**config.mk**
```make
export PLATFORM = ihp-sg13g2
export DESIGN_NAME = mem_responder
export DESIGN_NICKNAME = d
export VERILOG_FILES = /design/src/rtl/mem_pkg.sv /design/src/rtl/mem_lane_align.sv /design/src/rtl/mem_responder.sv
export SDC_FILE = /design/constraint.sdc
export NUM_CORES = 2
export LEC_CHECK = 0
export ABC_AREA = 1
export BUFFER_PORTS_ARGS = -buffer_cell sg13g2_buf_1
export CAP_MARGIN = 5
export CORE_UTILIZATION = 45
export CTS_BUF_LIST = sg13g2_buf_16
export DETAILED_ROUTE_END_ITERATION = 6
export PLACE_DENSITY = 0.7
export SLEW_MARGIN = 20
export SYNTH_ARGS = -nofsm -noshare
export SYNTH_HDL_FRONTEND = slang
export SYNTH_SLANG_ARGS = --single-unit
```
**constraint.sdc**
```tcl
create_clock -name clk -period 4.6 [get_ports clk]
set_clock_uncertainty 0.15 [all_clocks]
set_input_delay 0.46 -clock clk [delete_from_list [all_inputs] [get_ports clk]]
set_output_delay 0.46 -clock clk [all_outputs]
set_load 0.05 [all_outputs]
```
**src/rtl/mem_pkg.sv**
```systemverilog
// Shared encodings for the memory responder: access sizes, FSM states,
// byte-lane geometry and the acceptance-time error check.
package mem_pkg;

    // Access size encodings
    localparam logic [1:0] SZ_WORD = 2'b00;
    localparam logic [1:0] SZ_HALF = 2'b01;
    localparam logic [1:0] SZ_BYTE = 2'b10;
    localparam logic [1:0] SZ_ILL  = 2'b11;

    // FSM state encodings
    localparam logic [1:0] ST_IDLE = 2'd0;
    localparam logic [1:0] ST_BUSY = 2'd1;
    localparam logic [1:0] ST_RESP = 2'd2;
    localparam logic [1:0] ST_ERR  = 2'd3;

    // Lane geometry (little-endian): byte k at [8k+7:8k], half selected by address bit 1
    localparam int BYTE_W       = 8;
    localparam int HALF_W       = 16;
    localparam int HALF_SEL_BIT = 1;

    // Captured request fields that outlive the accepting edge
    typedef struct packed {
        logic        write;
        logic [1:0]  size;
        logic        ld_unsigned;
        logic [31:0] wdata;
    } mem_req_t;

    // Malformed request: both strobes, illegal size, misalignment or word index past the array
    function automatic logic access_error(input logic rd, input logic wr,
                                          input logic [31:0] addr, input logic [1:0] sz,
                                          input int depth);
        logic bad;
        bad = (rd && wr) || (sz == SZ_ILL);
        if (sz == SZ_HALF && addr[0]) bad = 1'b1;
        if (sz == SZ_WORD && addr[1:0] != 2'b00) bad = 1'b1;
        if ({2'b00, addr[31:2]} >= 32'(depth)) bad = 1'b1;
        return bad;
    endfunction

endpackage

```
**src/rtl/mem_lane_align.sv**
```systemverilog
// Byte/half lane handling: extracts and extends the addressed lane on reads,
// and merges write data into the old word so untouched lanes survive.
module mem_lane_align
    import mem_pkg::*;
(
    input  logic [31:0] old_word,
    input  logic [31:0] wdata,
    input  logic [1:0]  size,
    input  logic [1:0]  lane,
    input  logic        ld_unsigned,
    output logic [31:0] rd_data,
    output logic [31:0] merged
);

    logic [4:0]  bit_off;
    logic [7:0]  byte_v;
    logic [15:0] half_v;

    // Lane extract/extend and read-modify-write merge
    always_comb begin
        bit_off = {lane, 3'b000};
        byte_v  = old_word[bit_off +: BYTE_W];
        half_v  = lane[HALF_SEL_BIT] ? old_word[31:16] : old_word[15:0];
        rd_data = old_word;
        merged  = wdata;
        case (size)
            SZ_BYTE: begin
                rd_data = {{24{~ld_unsigned & byte_v[7]}}, byte_v};
                merged  = old_word;
                merged[bit_off +: BYTE_W] = wdata[7:0];
            end
            SZ_HALF: begin
                rd_data = {{16{~ld_unsigned & half_v[15]}}, half_v};
                merged  = old_word;
                if (lane[HALF_SEL_BIT]) merged[31:16] = wdata[HALF_W-1:0];
                else                    merged[15:0]  = wdata[HALF_W-1:0];
            end
            default: begin
                rd_data = old_word;
                merged  = wdata;
            end
        endcase
    end

endmodule

```
**src/rtl/mem_responder.sv**
```systemverilog
// Fixed-latency memory responder: accepts one request in IDLE, waits READ_LAT
// edges (counting the accepting edge), then pulses mem_ready. Malformed
// requests answer on the accepting edge with mem_error.
module mem_responder
    import mem_pkg::*;
#(
    parameter int DEPTH    = 64,
    parameter int READ_LAT = 3
) (
    input  logic        clk,
    input  logic        reset,
    input  logic        mem_read,
    input  logic        mem_write,
    input  logic [31:0] address,
    input  logic [31:0] wdata,
    input  logic [1:0]  size,
    input  logic        ld_unsigned,
    output logic [31:0] rdata,
    output logic        mem_ready,
    output logic        mem_error,
    output logic        busy
);

    localparam int IDX_W = (DEPTH > 1) ? $clog2(DEPTH) : 1;
    localparam int CNT_W = (READ_LAT > 1) ? $clog2(READ_LAT) : 1;
    localparam logic [CNT_W-1:0] LAST_CNT = CNT_W'(READ_LAT - 1);

    logic [1:0]       state, state_nxt;
    logic [CNT_W-1:0] cnt;
    mem_req_t         req_q, cur_req;
    logic [IDX_W+1:0] addr_q, cur_addr;
    logic [31:0]      mem [DEPTH];
    logic             accept, req_err, go_resp;
    logic [31:0]      old_word, rd_ext, merged;

    // In IDLE the live inputs drive the lane logic so READ_LAT=1 can answer on the accepting edge
    always_comb begin
        accept  = (state == ST_IDLE) && (mem_read || mem_write);
        req_err = access_error(mem_read, mem_write, address, size, DEPTH);
        if (state == ST_IDLE) begin
            cur_req.write       = mem_write;
            cur_req.size        = size;
            cur_req.ld_unsigned = ld_unsigned;
            cur_req.wdata       = wdata;
            cur_addr            = address[IDX_W+1:0];
        end else begin
            cur_req  = req_q;
            cur_addr = addr_q;
        end
        old_word = mem[cur_addr[IDX_W+1:2]];
    end

    // Next-state decode; go_resp marks the edge that registers a normal response
    always_comb begin
        state_nxt = state;
        go_resp   = 1'b0;
        case (state)
            ST_IDLE: begin
                if (accept) begin
                    if (req_err) begin
                        state_nxt = ST_ERR;
                    end else if (READ_LAT == 1) begin
                        state_nxt = ST_RESP;
                        go_resp   = 1'b1;
                    end else begin
                        state_nxt = ST_BUSY;
                    end
                end
            end
            ST_BUSY: begin
                if (cnt == LAST_CNT) begin
                    state_nxt = ST_RESP;
                    go_resp   = 1'b1;
                end
            end
            default: state_nxt = ST_IDLE;
        endcase
    end

    mem_lane_align u_align (
        .old_word    (old_word),
        .wdata       (cur_req.wdata),
        .size        (cur_req.size),
        .lane        (cur_addr[1:0]),
        .ld_unsigned (cur_req.ld_unsigned),
        .rd_data     (rd_ext),
        .merged      (merged)
    );

    // Storage write on the edge entering RESP; gated by reset so a held-off write never lands
    always_ff @(posedge clk) begin
        if (reset && go_resp && cur_req.write)
            mem[cur_addr[IDX_W+1:2]] <= merged;
    end

    // State, latency counter, request capture and registered outputs
    always_ff @(posedge clk or negedge reset) begin
        if (!reset) begin
            state     <= ST_IDLE;
            cnt       <= '0;
            req_q     <= '0;
            addr_q    <= '0;
            rdata     <= '0;
            mem_ready <= 1'b0;
            mem_error <= 1'b0;
            busy      <= 1'b0;
        end else begin
            state     <= state_nxt;
            busy      <= (state_nxt != ST_IDLE);
            mem_ready <= (state_nxt == ST_RESP) || (state_nxt == ST_ERR);
            mem_error <= (state_nxt == ST_ERR);
            if (state_nxt == ST_BUSY)
                cnt <= (state == ST_IDLE) ? CNT_W'(1) : cnt + 1'b1;
            else
                cnt <= '0;
            if (accept) begin
                req_q  <= cur_req;
                addr_q <= cur_addr;
            end
            if (go_resp && !cur_req.write)
                rdata <= rd_ext;
        end
    end

endmodule

```
**ihp-sg13g2_excerpts/config.mk**
```make
# Excerpt of ihp-sg13g2/config.mk
# The design's config.mk overrides what is set with ?=.
export DONT_USE_CELLS += \
sg13g2_lgcp_1 \
sg13g2_sighold \
sg13g2_slgcp_1 \
sg13g2_dfrbp_2
export IO_PLACER_V ?= Metal2
export IO_PLACER_H ?= Metal3
export CORE_MARGIN ?= 17.5
export PLACE_DENSITY ?= 0.65
export MIN_ROUTING_LAYER    ?= Metal2
export MAX_ROUTING_LAYER    ?= Metal5
```
**ihp-sg13g2_excerpts/tech.lef**
```lef
# Excerpt of ihp-sg13g2/lef/sg13g2_tech.lef
LAYER Metal2
  TYPE ROUTING ;
  DIRECTION VERTICAL ;
  PITCH 0.48 ;
  WIDTH 0.20 ;
END Metal2
LAYER Metal3
  TYPE ROUTING ;
  DIRECTION HORIZONTAL ;
  PITCH 0.42 ;
  WIDTH 0.20 ;
END Metal3
LAYER Metal4
  TYPE ROUTING ;
  DIRECTION VERTICAL ;
  PITCH 0.48 ;
  WIDTH 0.20 ;
END Metal4
LAYER Metal5
  TYPE ROUTING ;
  DIRECTION HORIZONTAL ;
  PITCH 0.42 ;
  WIDTH 0.20 ;
END Metal5
# Excerpt of ihp-sg13g2/lef/sg13g2_stdcell.lef
SITE CoreSite
  CLASS CORE ;
  SIZE 0.48 BY 3.78 ;
END CoreSite
```
**ihp-sg13g2_excerpts/setRC.tcl**
```tcl
# Excerpt of ihp-sg13g2/setRC.tcl
# kohm/um and pF/um, for estimates until the routed wires are extracted.
set_layer_rc -layer Metal2 -resistance 2.53519E-03 -capacitance 1.69121E-04
set_layer_rc -layer Metal3 -resistance 1.54329E-03 -capacitance 1.82832E-04
set_layer_rc -layer Metal4 -resistance 6.31424E-04 -capacitance 1.66454E-04
set_layer_rc -layer Metal5 -resistance 6.84051E-04 -capacitance 8.57431E-05
set_wire_rc -signal -resistance 2.07259E-03 -capacitance 1.73072E-04
set_wire_rc -clock -resistance 2.48603E-03 -capacitance 1.44812E-04
```
**ihp-sg13g2_excerpts/cells.lib**
```liberty
/* An excerpt, not the whole library; the values are those that the flow read. Cells: for some kinds
   of gate, the type with the most total area after synthesis. It also covers part of the worst
   setup path after layout. Delay tables are given for some arcs of that path, cut to the rows and
   columns near its slews and loads. Of an arc's conditions, only those that set its delay on the
   path are kept. The other tables are samples, cut to their first index points. Everything else is
   left out. */
/* ihp-sg13g2/lib/sg13g2_stdcell_typ_1p20V_25C.lib */
library (sg13g2_stdcell_typ_1p20V_25C) {
  delay_model : table_lookup;
  capacitive_load_unit (1,pf);
  leakage_power_unit : "1pW";
  time_unit : "1ns";
  voltage_unit : "1V";
  nom_temperature : 25;
  nom_voltage : 1.2;
  operating_conditions (sg13g2_stdcell_typ_1p20V_25C) {
    process : 1;
    temperature : 25;
    voltage : 1.2;
  }
  lu_table_template (TIMING_DELAY_7x7ds1) {
    variable_1 : input_net_transition;
    variable_2 : total_output_net_capacitance;
  }
  power_lut_template (passive_POWER_7x1ds1) {
    variable_1 : input_transition_time;
  }
  cell (sg13g2_a21oi_1) {
    area : 9.072;
    pin (Y) {
      direction : "output";
      function : "!((A1*A2)+B1)";
      timing () {
        related_pin : "B1";
        timing_sense : negative_unate;
        timing_type : combinational;
        when : "(A1 * !A2)";
        cell_rise (TIMING_DELAY_7x7ds1) {
          index_1 ("0.0966, 0.174, 0.3294, 0.6408");
          index_2 ("0.001, 0.0234");
          values ( \
            "0.0714742, 0.213119", \
            "0.0880628, 0.246723", \
            "0.110441, 0.306734", \
            "0.141166, 0.397947" \
          );
        }
      }
    }
    pin (A1) {
      direction : "input";
      capacitance : 0.00301392;
    }
    pin (A2) {
      direction : "input";
      capacitance : 0.00304949;
    }
    pin (B1) {
      direction : "input";
      capacitance : 0.00287829;
    }
  }
  cell (sg13g2_buf_1) {
    area : 7.2576;
    pin (X) {
      direction : "output";
      function : "A";
      timing () {
        related_pin : "A";
        timing_sense : positive_unate;
        timing_type : combinational;
        cell_rise (TIMING_DELAY_7x7ds1) {
          index_1 ("0.0966, 0.174, 0.3294");
          index_2 ("0.001, 0.0234, 0.039, 0.0648");
          values ( \
            "0.0829743, 0.149228, 0.192875, 0.26469", \
            "0.103788, 0.170779, 0.214343, 0.286279", \
            "0.132908, 0.202704, 0.246186, 0.317797" \
          );
        }
      }
    }
    pin (A) {
      direction : "input";
      capacitance : 0.00226339;
    }
  }
  cell (sg13g2_dfrbpq_1) {
    area : 48.9888;
    cell_leakage_power : 510.516;
    pin (Q) {
      direction : "output";
      function : "IQ";
      timing () {
        related_pin : "CLK";
        timing_sense : non_unate;
        timing_type : rising_edge;
        cell_fall (TIMING_DELAY_7x7ds1) {
          index_1 ("0.0186, 0.0966, 0.174");
          index_2 ("0.001, 0.0234");
          values ( \
            "0.154285, 0.209118", \
            "0.191894, 0.246853", \
            "0.217177, 0.272107" \
          );
        }
      }
    }
    pin (CLK) {
      direction : "input";
      capacitance : 0.00276968;
      internal_power () {
        rise_power (passive_POWER_7x1ds1) {
          index_1 ("0.0186, 0.0966");
          values ( \
            "0.0110468, 0.0106605" \
          );
        }
      }
    }
    pin (D) {
      direction : "input";
      capacitance : 0.00141962;
    }
    pin (RESET_B) {
      direction : "input";
      capacitance : 0.00508666;
    }
    ff (IQ,IQN) {
      clear : "RESET_B'";
      clocked_on : "CLK";
      next_state : "D";
    }
  }
  cell (sg13g2_mux2_1) {
    area : 18.144;
    cell_leakage_power : 246.339;
    pin (X) {
      direction : "output";
      function : "(!S*A0)+(S*A1)";
    }
    pin (A0) {
      direction : "input";
      capacitance : 0.00278055;
    }
    pin (A1) {
      direction : "input";
      capacitance : 0.00288461;
    }
    pin (S) {
      direction : "input";
      capacitance : 0.00505031;
    }
  }
  cell (sg13g2_nand2_1) {
    area : 7.2576;
    cell_leakage_power : 81.2456;
    pin (Y) {
      direction : "output";
      function : "!(A*B)";
      timing () {
        related_pin : "A";
        timing_sense : negative_unate;
        timing_type : combinational;
        cell_rise (TIMING_DELAY_7x7ds1) {
          index_1 ("0.0186, 0.0966");
          index_2 ("0.001, 0.0234");
          values ( \
            "0.022718, 0.0868603", \
            "0.0437056, 0.129513" \
          );
        }
      }
    }
    pin (A) {
      direction : "input";
      capacitance : 0.00288593;
    }
    pin (B) {
      direction : "input";
      capacitance : 0.00297812;
    }
  }
  cell (sg13g2_nor2_1) {
    area : 7.2576;
    cell_leakage_power : 82.9235;
    pin (Y) {
      direction : "output";
      function : "!(A+B)";
    }
    pin (A) {
      direction : "input";
      capacitance : 0.00304068;
    }
    pin (B) {
      direction : "input";
      capacitance : 0.00291906;
    }
  }
  cell (sg13g2_nor2b_1) {
    area : 9.072;
    pin (Y) {
      direction : "output";
      function : "!(A+!B_N)";
      timing () {
        related_pin : "B_N";
        timing_sense : positive_unate;
        timing_type : combinational;
        cell_rise (TIMING_DELAY_7x7ds1) {
          index_1 ("0.0966, 0.174");
          index_2 ("0.001, 0.0234, 0.039");
          values ( \
            "0.105429, 0.236985, 0.327056", \
            "0.126989, 0.258726, 0.348764" \
          );
        }
      }
    }
    pin (A) {
      direction : "input";
      capacitance : 0.00292348;
    }
    pin (B_N) {
      direction : "input";
      capacitance : 0.00226593;
    }
  }
  cell (sg13g2_o21ai_1) {
    area : 9.072;
    cell_leakage_power : 126.64;
    pin (Y) {
      direction : "output";
      function : "!((A1+A2)*B1)";
      timing () {
        related_pin : "B1";
        timing_sense : negative_unate;
        timing_type : combinational;
        when : "(!A1 * A2)";
        cell_rise (TIMING_DELAY_7x7ds1) {
          index_1 ("0.0966, 0.174, 0.3294, 0.6408");
          index_2 ("0.001, 0.0234");
          values ( \
            "0.049992, 0.147256", \
            "0.0625123, 0.18345", \
            "0.0802571, 0.241576", \
            "0.103777, 0.328262" \
          );
        }
      }
    }
    pin (A1) {
      direction : "input";
      capacitance : 0.00337155;
    }
    pin (A2) {
      direction : "input";
      capacitance : 0.0033406;
    }
    pin (B1) {
      direction : "input";
      capacitance : 0.00320963;
    }
  }
}
```
# Word level (Yosys, flattened, before mapping)
# Memories as Yosys holds them, arrays and structs flattened.
# Cells that the tools add are included.
# Widths: inputs -> output; s select.
# classes
n_addsub	2
magnitude_cmp	1
eq_ne	9
shifts	3
n_mux	21
bitwise	3
reduce_logical	15
# ops
cell	n
$pmux 32 s2	2
$mux 16	3
$mux 36	1
$bwmux 32	1
$shift 8x7->32 const A	1
$shiftx 32x6->8	1
$shiftx 8x7->32	1
$ge 30x7->1 const B	1
$eq 2x2->1 const B	5
$mux 2	5
$eq 2x1->1 const B	4
$mux 8	1
$logic_and 1x1->1	7
$mux 1	7
$neg 5->7	1
$logic_not 2->1	2
$pmux 2 s2	1
$reduce_bool 2->1	2
$logic_or 1x1->1	3
$add 2x1->2 const B	1
$and 1x1->1	2
$logic_not 1->1	1
$not 1->1	1
# word_totals
regBits	83
ramBits	2048
input_bits	71
output_inout_bits	35
word_cells	66
memories	1
# mem_list
name	depth	word_bits	rd	rd_ports_with_merged_regs	write_ports	line_no	rtl
mem	64	32	1	0	1	mem_responder.sv:32	logic [31:0] mem [DEPTH];

# Logic depth before layout (Yosys ltp)
# logic_depth
word_depth	10
mapped_depth	26
mapped_depth_nobuf	19

# Modules after synthesis
# A second synthesis with hierarchy kept.
# unflattened
cells_unflattened	12452
hier_area_um2	201347.0
# by_module_without_submodules
module	n_inst	cells_each	area_each_um2	seq_area_each_um2
mem_responder	1	12175	199039.7	104346.1
mem_lane_align	1	277	2307.3	0.0

# Worst setup path before layout
# OpenSTA, ideal clock, no wires.
# synth_path
path_kind	register to register
from	register, netlist name mem_ready
to	memory mem[10][3]
setup_ns	0.126
t_arrival_ns	2.105
required_time_ns	4.324
setup_slack_ns	2.220
stages_incl_launch_ff	23
synth_period_minus_slack_ns	2.380
path_cell_list	dfrbpq_1 buf_8 nor2_2 buf_8 nor2b_2 nand2b_2 buf_8 nor3_1 buf_8 buf_16 buf_16 buf_8 buf_4 a22oi_1 nand4_1 a22oi_1 nor2b_2 nand3_1 o21ai_1 buf_2 buf_16 buf_8 a21oi_2
# synth_rtl
item	line_no
end, declared	mem_responder.sv:32

# Cells and area after synthesis, for the excerpt's cell types
# synth_cell_usage
cell	n	total_area_um2
dfrbpq_1	2130	104346.1
nand2_1	2759	20023.7
o21ai_1	873	7919.9
mux2_1	402	7293.9
nor2_1	999	7250.3
a21oi_1	626	5679.1
nor2b_1	144	1306.4
buf_1	143	1037.8
other types (27)	3052	34801.2
total	11128	189658.4

# Worst setup path after layout, arc by arc
# Extracted parasitics: loads include the wires, and delays are computed at the effective capacitance, not at the whole load.
# layout_path_start
path_kind	register to register
launch_clk_at_ns	0.4618
# layout_path_arcs
cell	pins	edges	input_wire_delay_ns	input_transition_ns	load_cap_pF	arc_delay_ns
dfrbpq_1	CLK to Q	rise to fall	0.0000	0.0231	0.0208	0.2049
nor2_2	B to Y	fall to rise	0.0001	0.0715	0.0359	0.1591
buf_1	A to X	rise to rise	0.0005	0.1633	0.0390	0.2112
nand2_2	A to Y	rise to fall	0.0002	0.1644	0.0042	0.0689
nand2_1	B to Y	fall to rise	0.0000	0.0493	0.0408	0.1554
nor2_2	B to Y	rise to fall	0.0009	0.1748	0.0857	0.2063
nand2_2	A to Y	fall to rise	0.0027	0.1704	0.1309	0.2828
buf_1	A to X	rise to rise	0.0117	0.2837	0.0167	0.1725
buf_2	A to X	rise to rise	0.0004	0.0802	0.0842	0.2063
nor2b_1	A to Y	rise to fall	0.0021	0.1773	0.0044	0.0699
nor4_1	C to Y	fall to rise	0.0000	0.0480	0.0154	0.2784
a21oi_1	A1 to Y	rise to fall	0.0004	0.3046	0.0203	0.2410
a21oi_1	B1 to Y	fall to rise	0.0006	0.1874	0.0061	0.1271
nor2b_1	B_N to Y	rise to rise	0.0001	0.1003	0.0258	0.2516
nand2_2	B to Y	rise to fall	0.0007	0.2241	0.0507	0.2262
o21ai_1	B1 to Y	fall to rise	0.0028	0.1766	0.0038	0.0778
nand3_1	A to Y	rise to fall	0.0000	0.0854	0.0595	0.4253
buf_8	A to X	fall to fall	0.0031	0.4983	0.0883	0.2212
buf_1	A to X	fall to fall	0.0054	0.0654	0.0175	0.1135
buf_2	A to X	fall to fall	0.0003	0.0630	0.0464	0.1423
nand2_1	A to Y	fall to rise	0.0013	0.0819	0.0040	0.0508
nand2_1	A to Y	rise to fall	0.0000	0.0598	0.0042	0.0569
# layout_path_end
t_arrival_ns	4.4445
required_time_ns	4.7982
setup_slack_ns	0.3537

==> qor.txt <==
final WL = 491000 um
pre-CTS WS = 0.0920 ns
Crit Path Class = reg -> reg
Setup TNS = 0 ns
Avg Inst Size Synth = 17.0 um2
Clock Pin Slew Worst Setup and Hold Paths = 0.02 ns
number of port buffers = 105
Avg WL per Cell = 34.6 um
first-pass GRT wire length = 692000 um
failing checks = fanout limit
Hold/Removal Path Class = reg -> reg
core area = 0.419 mm2
max_slew headroom = 0.498
gr ovfl total = 0
DR iter-0 viols = 6659
CTS tree = done
outcome = complete, but fails checks
Largest stage delay, worst path = 0.43 ns
maximum VDD drop = 11.1 mV
Max Fclk = 0.236 GHz
critical path endpoint category = flop
CP Cell Sequence = nor2_2, buf_1, nand2_2, nand2_1, nor2_2, nand2_2, buf_1, buf_2, nor2b_1, nor4_1, a21oi_1, a21oi_1, nor2b_1, nand2_2, o21ai_1, nand3_1, buf_8, buf_1, buf_2, nand2_1, nand2_1
TritonCTS Sinks = 2130
Setup WS post-layout = 0.354 ns
Slowest-stage cell, CP = nand3_1
Initial Util = 0.452
Setup Viol. Count Final = 0
Buf+Inv Stages, Crit Path = 6
Vias/cell = 6.05
Seq/Total Area, Yosys = 0.550
startpoint class of the critical path = flop
post-synthesis cell type count = 35
arrival time worst endpoint = 4.44 ns
NumNets Final = 14200
RSZ-0062 raised after global routing = no
I/O Pins = 106
Tot Pwr = 66.2 mW
Tap Count = 0
Final period util = 0.923
Die H = 684 um
DPL Wire Length = 376000 um
fraction of layout cells with a size suffix above 1 = 0.0720
clock latency on the worst-skew pair = 0.48 ns
Max Cap Viol = 0
pins over their fanout limit = 1
total CTS buffers = 348
Synth-to-Final Area Change = 15.5%
Tot GR Track Use = 0.130
die width = 684 um
largest net degree at the start of global routing = 17
GP Congestion = 0.519
DRC = 0
vias in the first global route = 83200
Hold Fails Final Rpt = 0
pwr dens = 302 mW/mm2
Vias = 85700
fin crit period = 4.25 ns
post-synthesis register bit count = 2130
Slew @ Worst Pin = 1.26 ns
H-tree depth = 6
initial antenna violation count = 3
Worst path top cell family by delay = simple AND/OR/NAND/NOR gates
Root Buffer = buf_16
DR pass1 iterations = 5
Routed Antenna Nets = 0
die area = 0.468 mm2
Syn Inst Count = 11100
YS warnings = 1
worst-case clock buffer depth = 4
fin. max-slew vios = 0
Req. time, crit path = 4.80 ns
CP max FO = 8
Leak = 13800 nW
Cell Area, Synth = 0.190 mm2
Core Rows = 171
==> worst register-to-register path, delay by kind of cell (launching register included) <==
kind            cells  stage delay (ns)
buf+inv             6             1.08
compound gates      3             0.45
simple gates       12             2.26
flops               1             0.20
==> through the flow <==
stage | hold slack (ns) | cells | utilization | area (um2)
6_report | 0.112 | 14200 | 0.522 | 219000
5_1_grt | 0.000126 | 14200 | 0.522 | 219000
4_1_cts | 0.00338 | 14200 | 0.522 | 219000
3_5_place_dp | 0.107 | 13800 | 0.480 | 202000
3_3_place_gp | 0.0982 | 13800 | 0.480 | 202000
2_1_floorplan | 0.0869 | 13200 | - | 205000
==> where the power goes <==
part	total, mW	switching [mW]	internal (mW)
Combinational	21.4	16.4	5.03
Clock	18.1	6.03	12.1
Sequential	26.7	0.433	26.3
==> synthesized netlist by cell type (all sizes together) <==
| cell | count | area share |
|---|---|---|
| nand3 | 125 | 0.0060 |
| a22oi | 598 | 0.034 |
| or2 | 3 | 0.00014 |
| mux2 | 402 | 0.038 |
| buf | 979 | 0.085 |
| nand2b | 48 | 0.0024 |
| nor2 | 1011 | 0.039 |
| or4 | 1 | 0.000077 |
| nand3b | 3 | 0.00020 |
| inv | 828 | 0.024 |
| nor4 | 41 | 0.0024 |
| and2 | 58 | 0.0028 |
| a221oi | 41 | 0.0031 |
| o21ai | 873 | 0.042 |
| a21o | 3 | 0.00020 |
| nor2b | 150 | 0.0073 |
| nand4 | 130 | 0.0075 |
| and4 | 11 | 0.00084 |
| dfrbpq | 2130 | 0.55 |
| a21oi | 696 | 0.035 |
| nor3 | 92 | 0.0055 |
| nand2 | 2904 | 0.11 |
| tiehi | 1 | 0.000038 |
==> cell families (layout without fill, tap and decap cells) <==
logic type / count (synthesis) / after routing / synth area share
AND/OR/NAND/NOR: 4577 / 4577 / 0.188
AO/OA/AOI/OAI: 2211 / 2211 / 0.115
flip-flops: 2130 / 2130 / 0.550
buffers and inverters: 1807 / 2805 / 0.109
multiplexers: 402 / 402 / 0.0385
other: 1 / 2051 / 0.0000383
==> area by class of cell <==
class                      instances  area, um2
antenna                            3       16.3
clock buffer                     382      17300
fill                           23000     200000
inverter                         828       4540
multi-input combinational       7190      64700
sequential                      2130     104000
tie                             2048      14900
timing repair buffer            1595      13400
==> worst paths after layout <==
path / startpoint / cells after the start / endpoint / slack, ns
max in group asynchronous: reset / 5 / addr_q[7]$_DFFE_PN0P_ / 3.01
min in group asynchronous: reset / 2 / rdata[14]$_DFFE_PN0P_ / 0.50
worst min register to register: cnt[1]$_DFF_PN0_ / 1 / cnt[1]$_DFF_PN0_ / 0.11
worst max-delay path: mem_ready$_DFF_PN0_ / 21 / mem[41][13]$_DFFE_PP_ / 0.35
worst max register to register: mem_ready$_DFF_PN0_ / 21 / mem[41][13]$_DFFE_PP_ / 0.35
worst min-delay path: cnt[1]$_DFF_PN0_ / 1 / cnt[1]$_DFF_PN0_ / 0.11
==> per-layer routing <==
| layer | wire length, um | track usage |
|---|---|---|
| Metal2 | 230000 | 0.301 |
| Metal3 | 219000 | 0.212 |
| Metal4 | 39100 | 0.0134 |
| Metal5 | 2510 | 0.00149 |
==> cell usage in the layout (no fill, tap or decap), types with 125 or more instances in the layout <==
cell,n
buf_1,1228
nand2_1,2759
nand4_1,130
nor2b_1,144
a21oi_1,626
mux2_1,402
dfrbpq_1,2130
a22oi_1,598
nor2_1,998
nand3_1,125
o21ai_1,873
tiehi,2048
inv_1,811
nand2_2,145
buf_2,243
buf_16,384
==> flip-flops by register name, indices dropped and copies added, names as in the netlist <==
name and flops:
req_q 36, addr_q 8, state 1, mem_ready 1, cnt 2, mem_error 1
busy 1, rdata 32, mem 2048
==> what timing repair did <==
item | CTS | global route
endpoints found under the hold margin | 12 | 0
gates resized for setup | 0 | 1
setup endpoints to repair | 0 | 62
setup buffers | 0 | 3
hold buffers | 13 | 0
(Power assumes the default switching activity.)
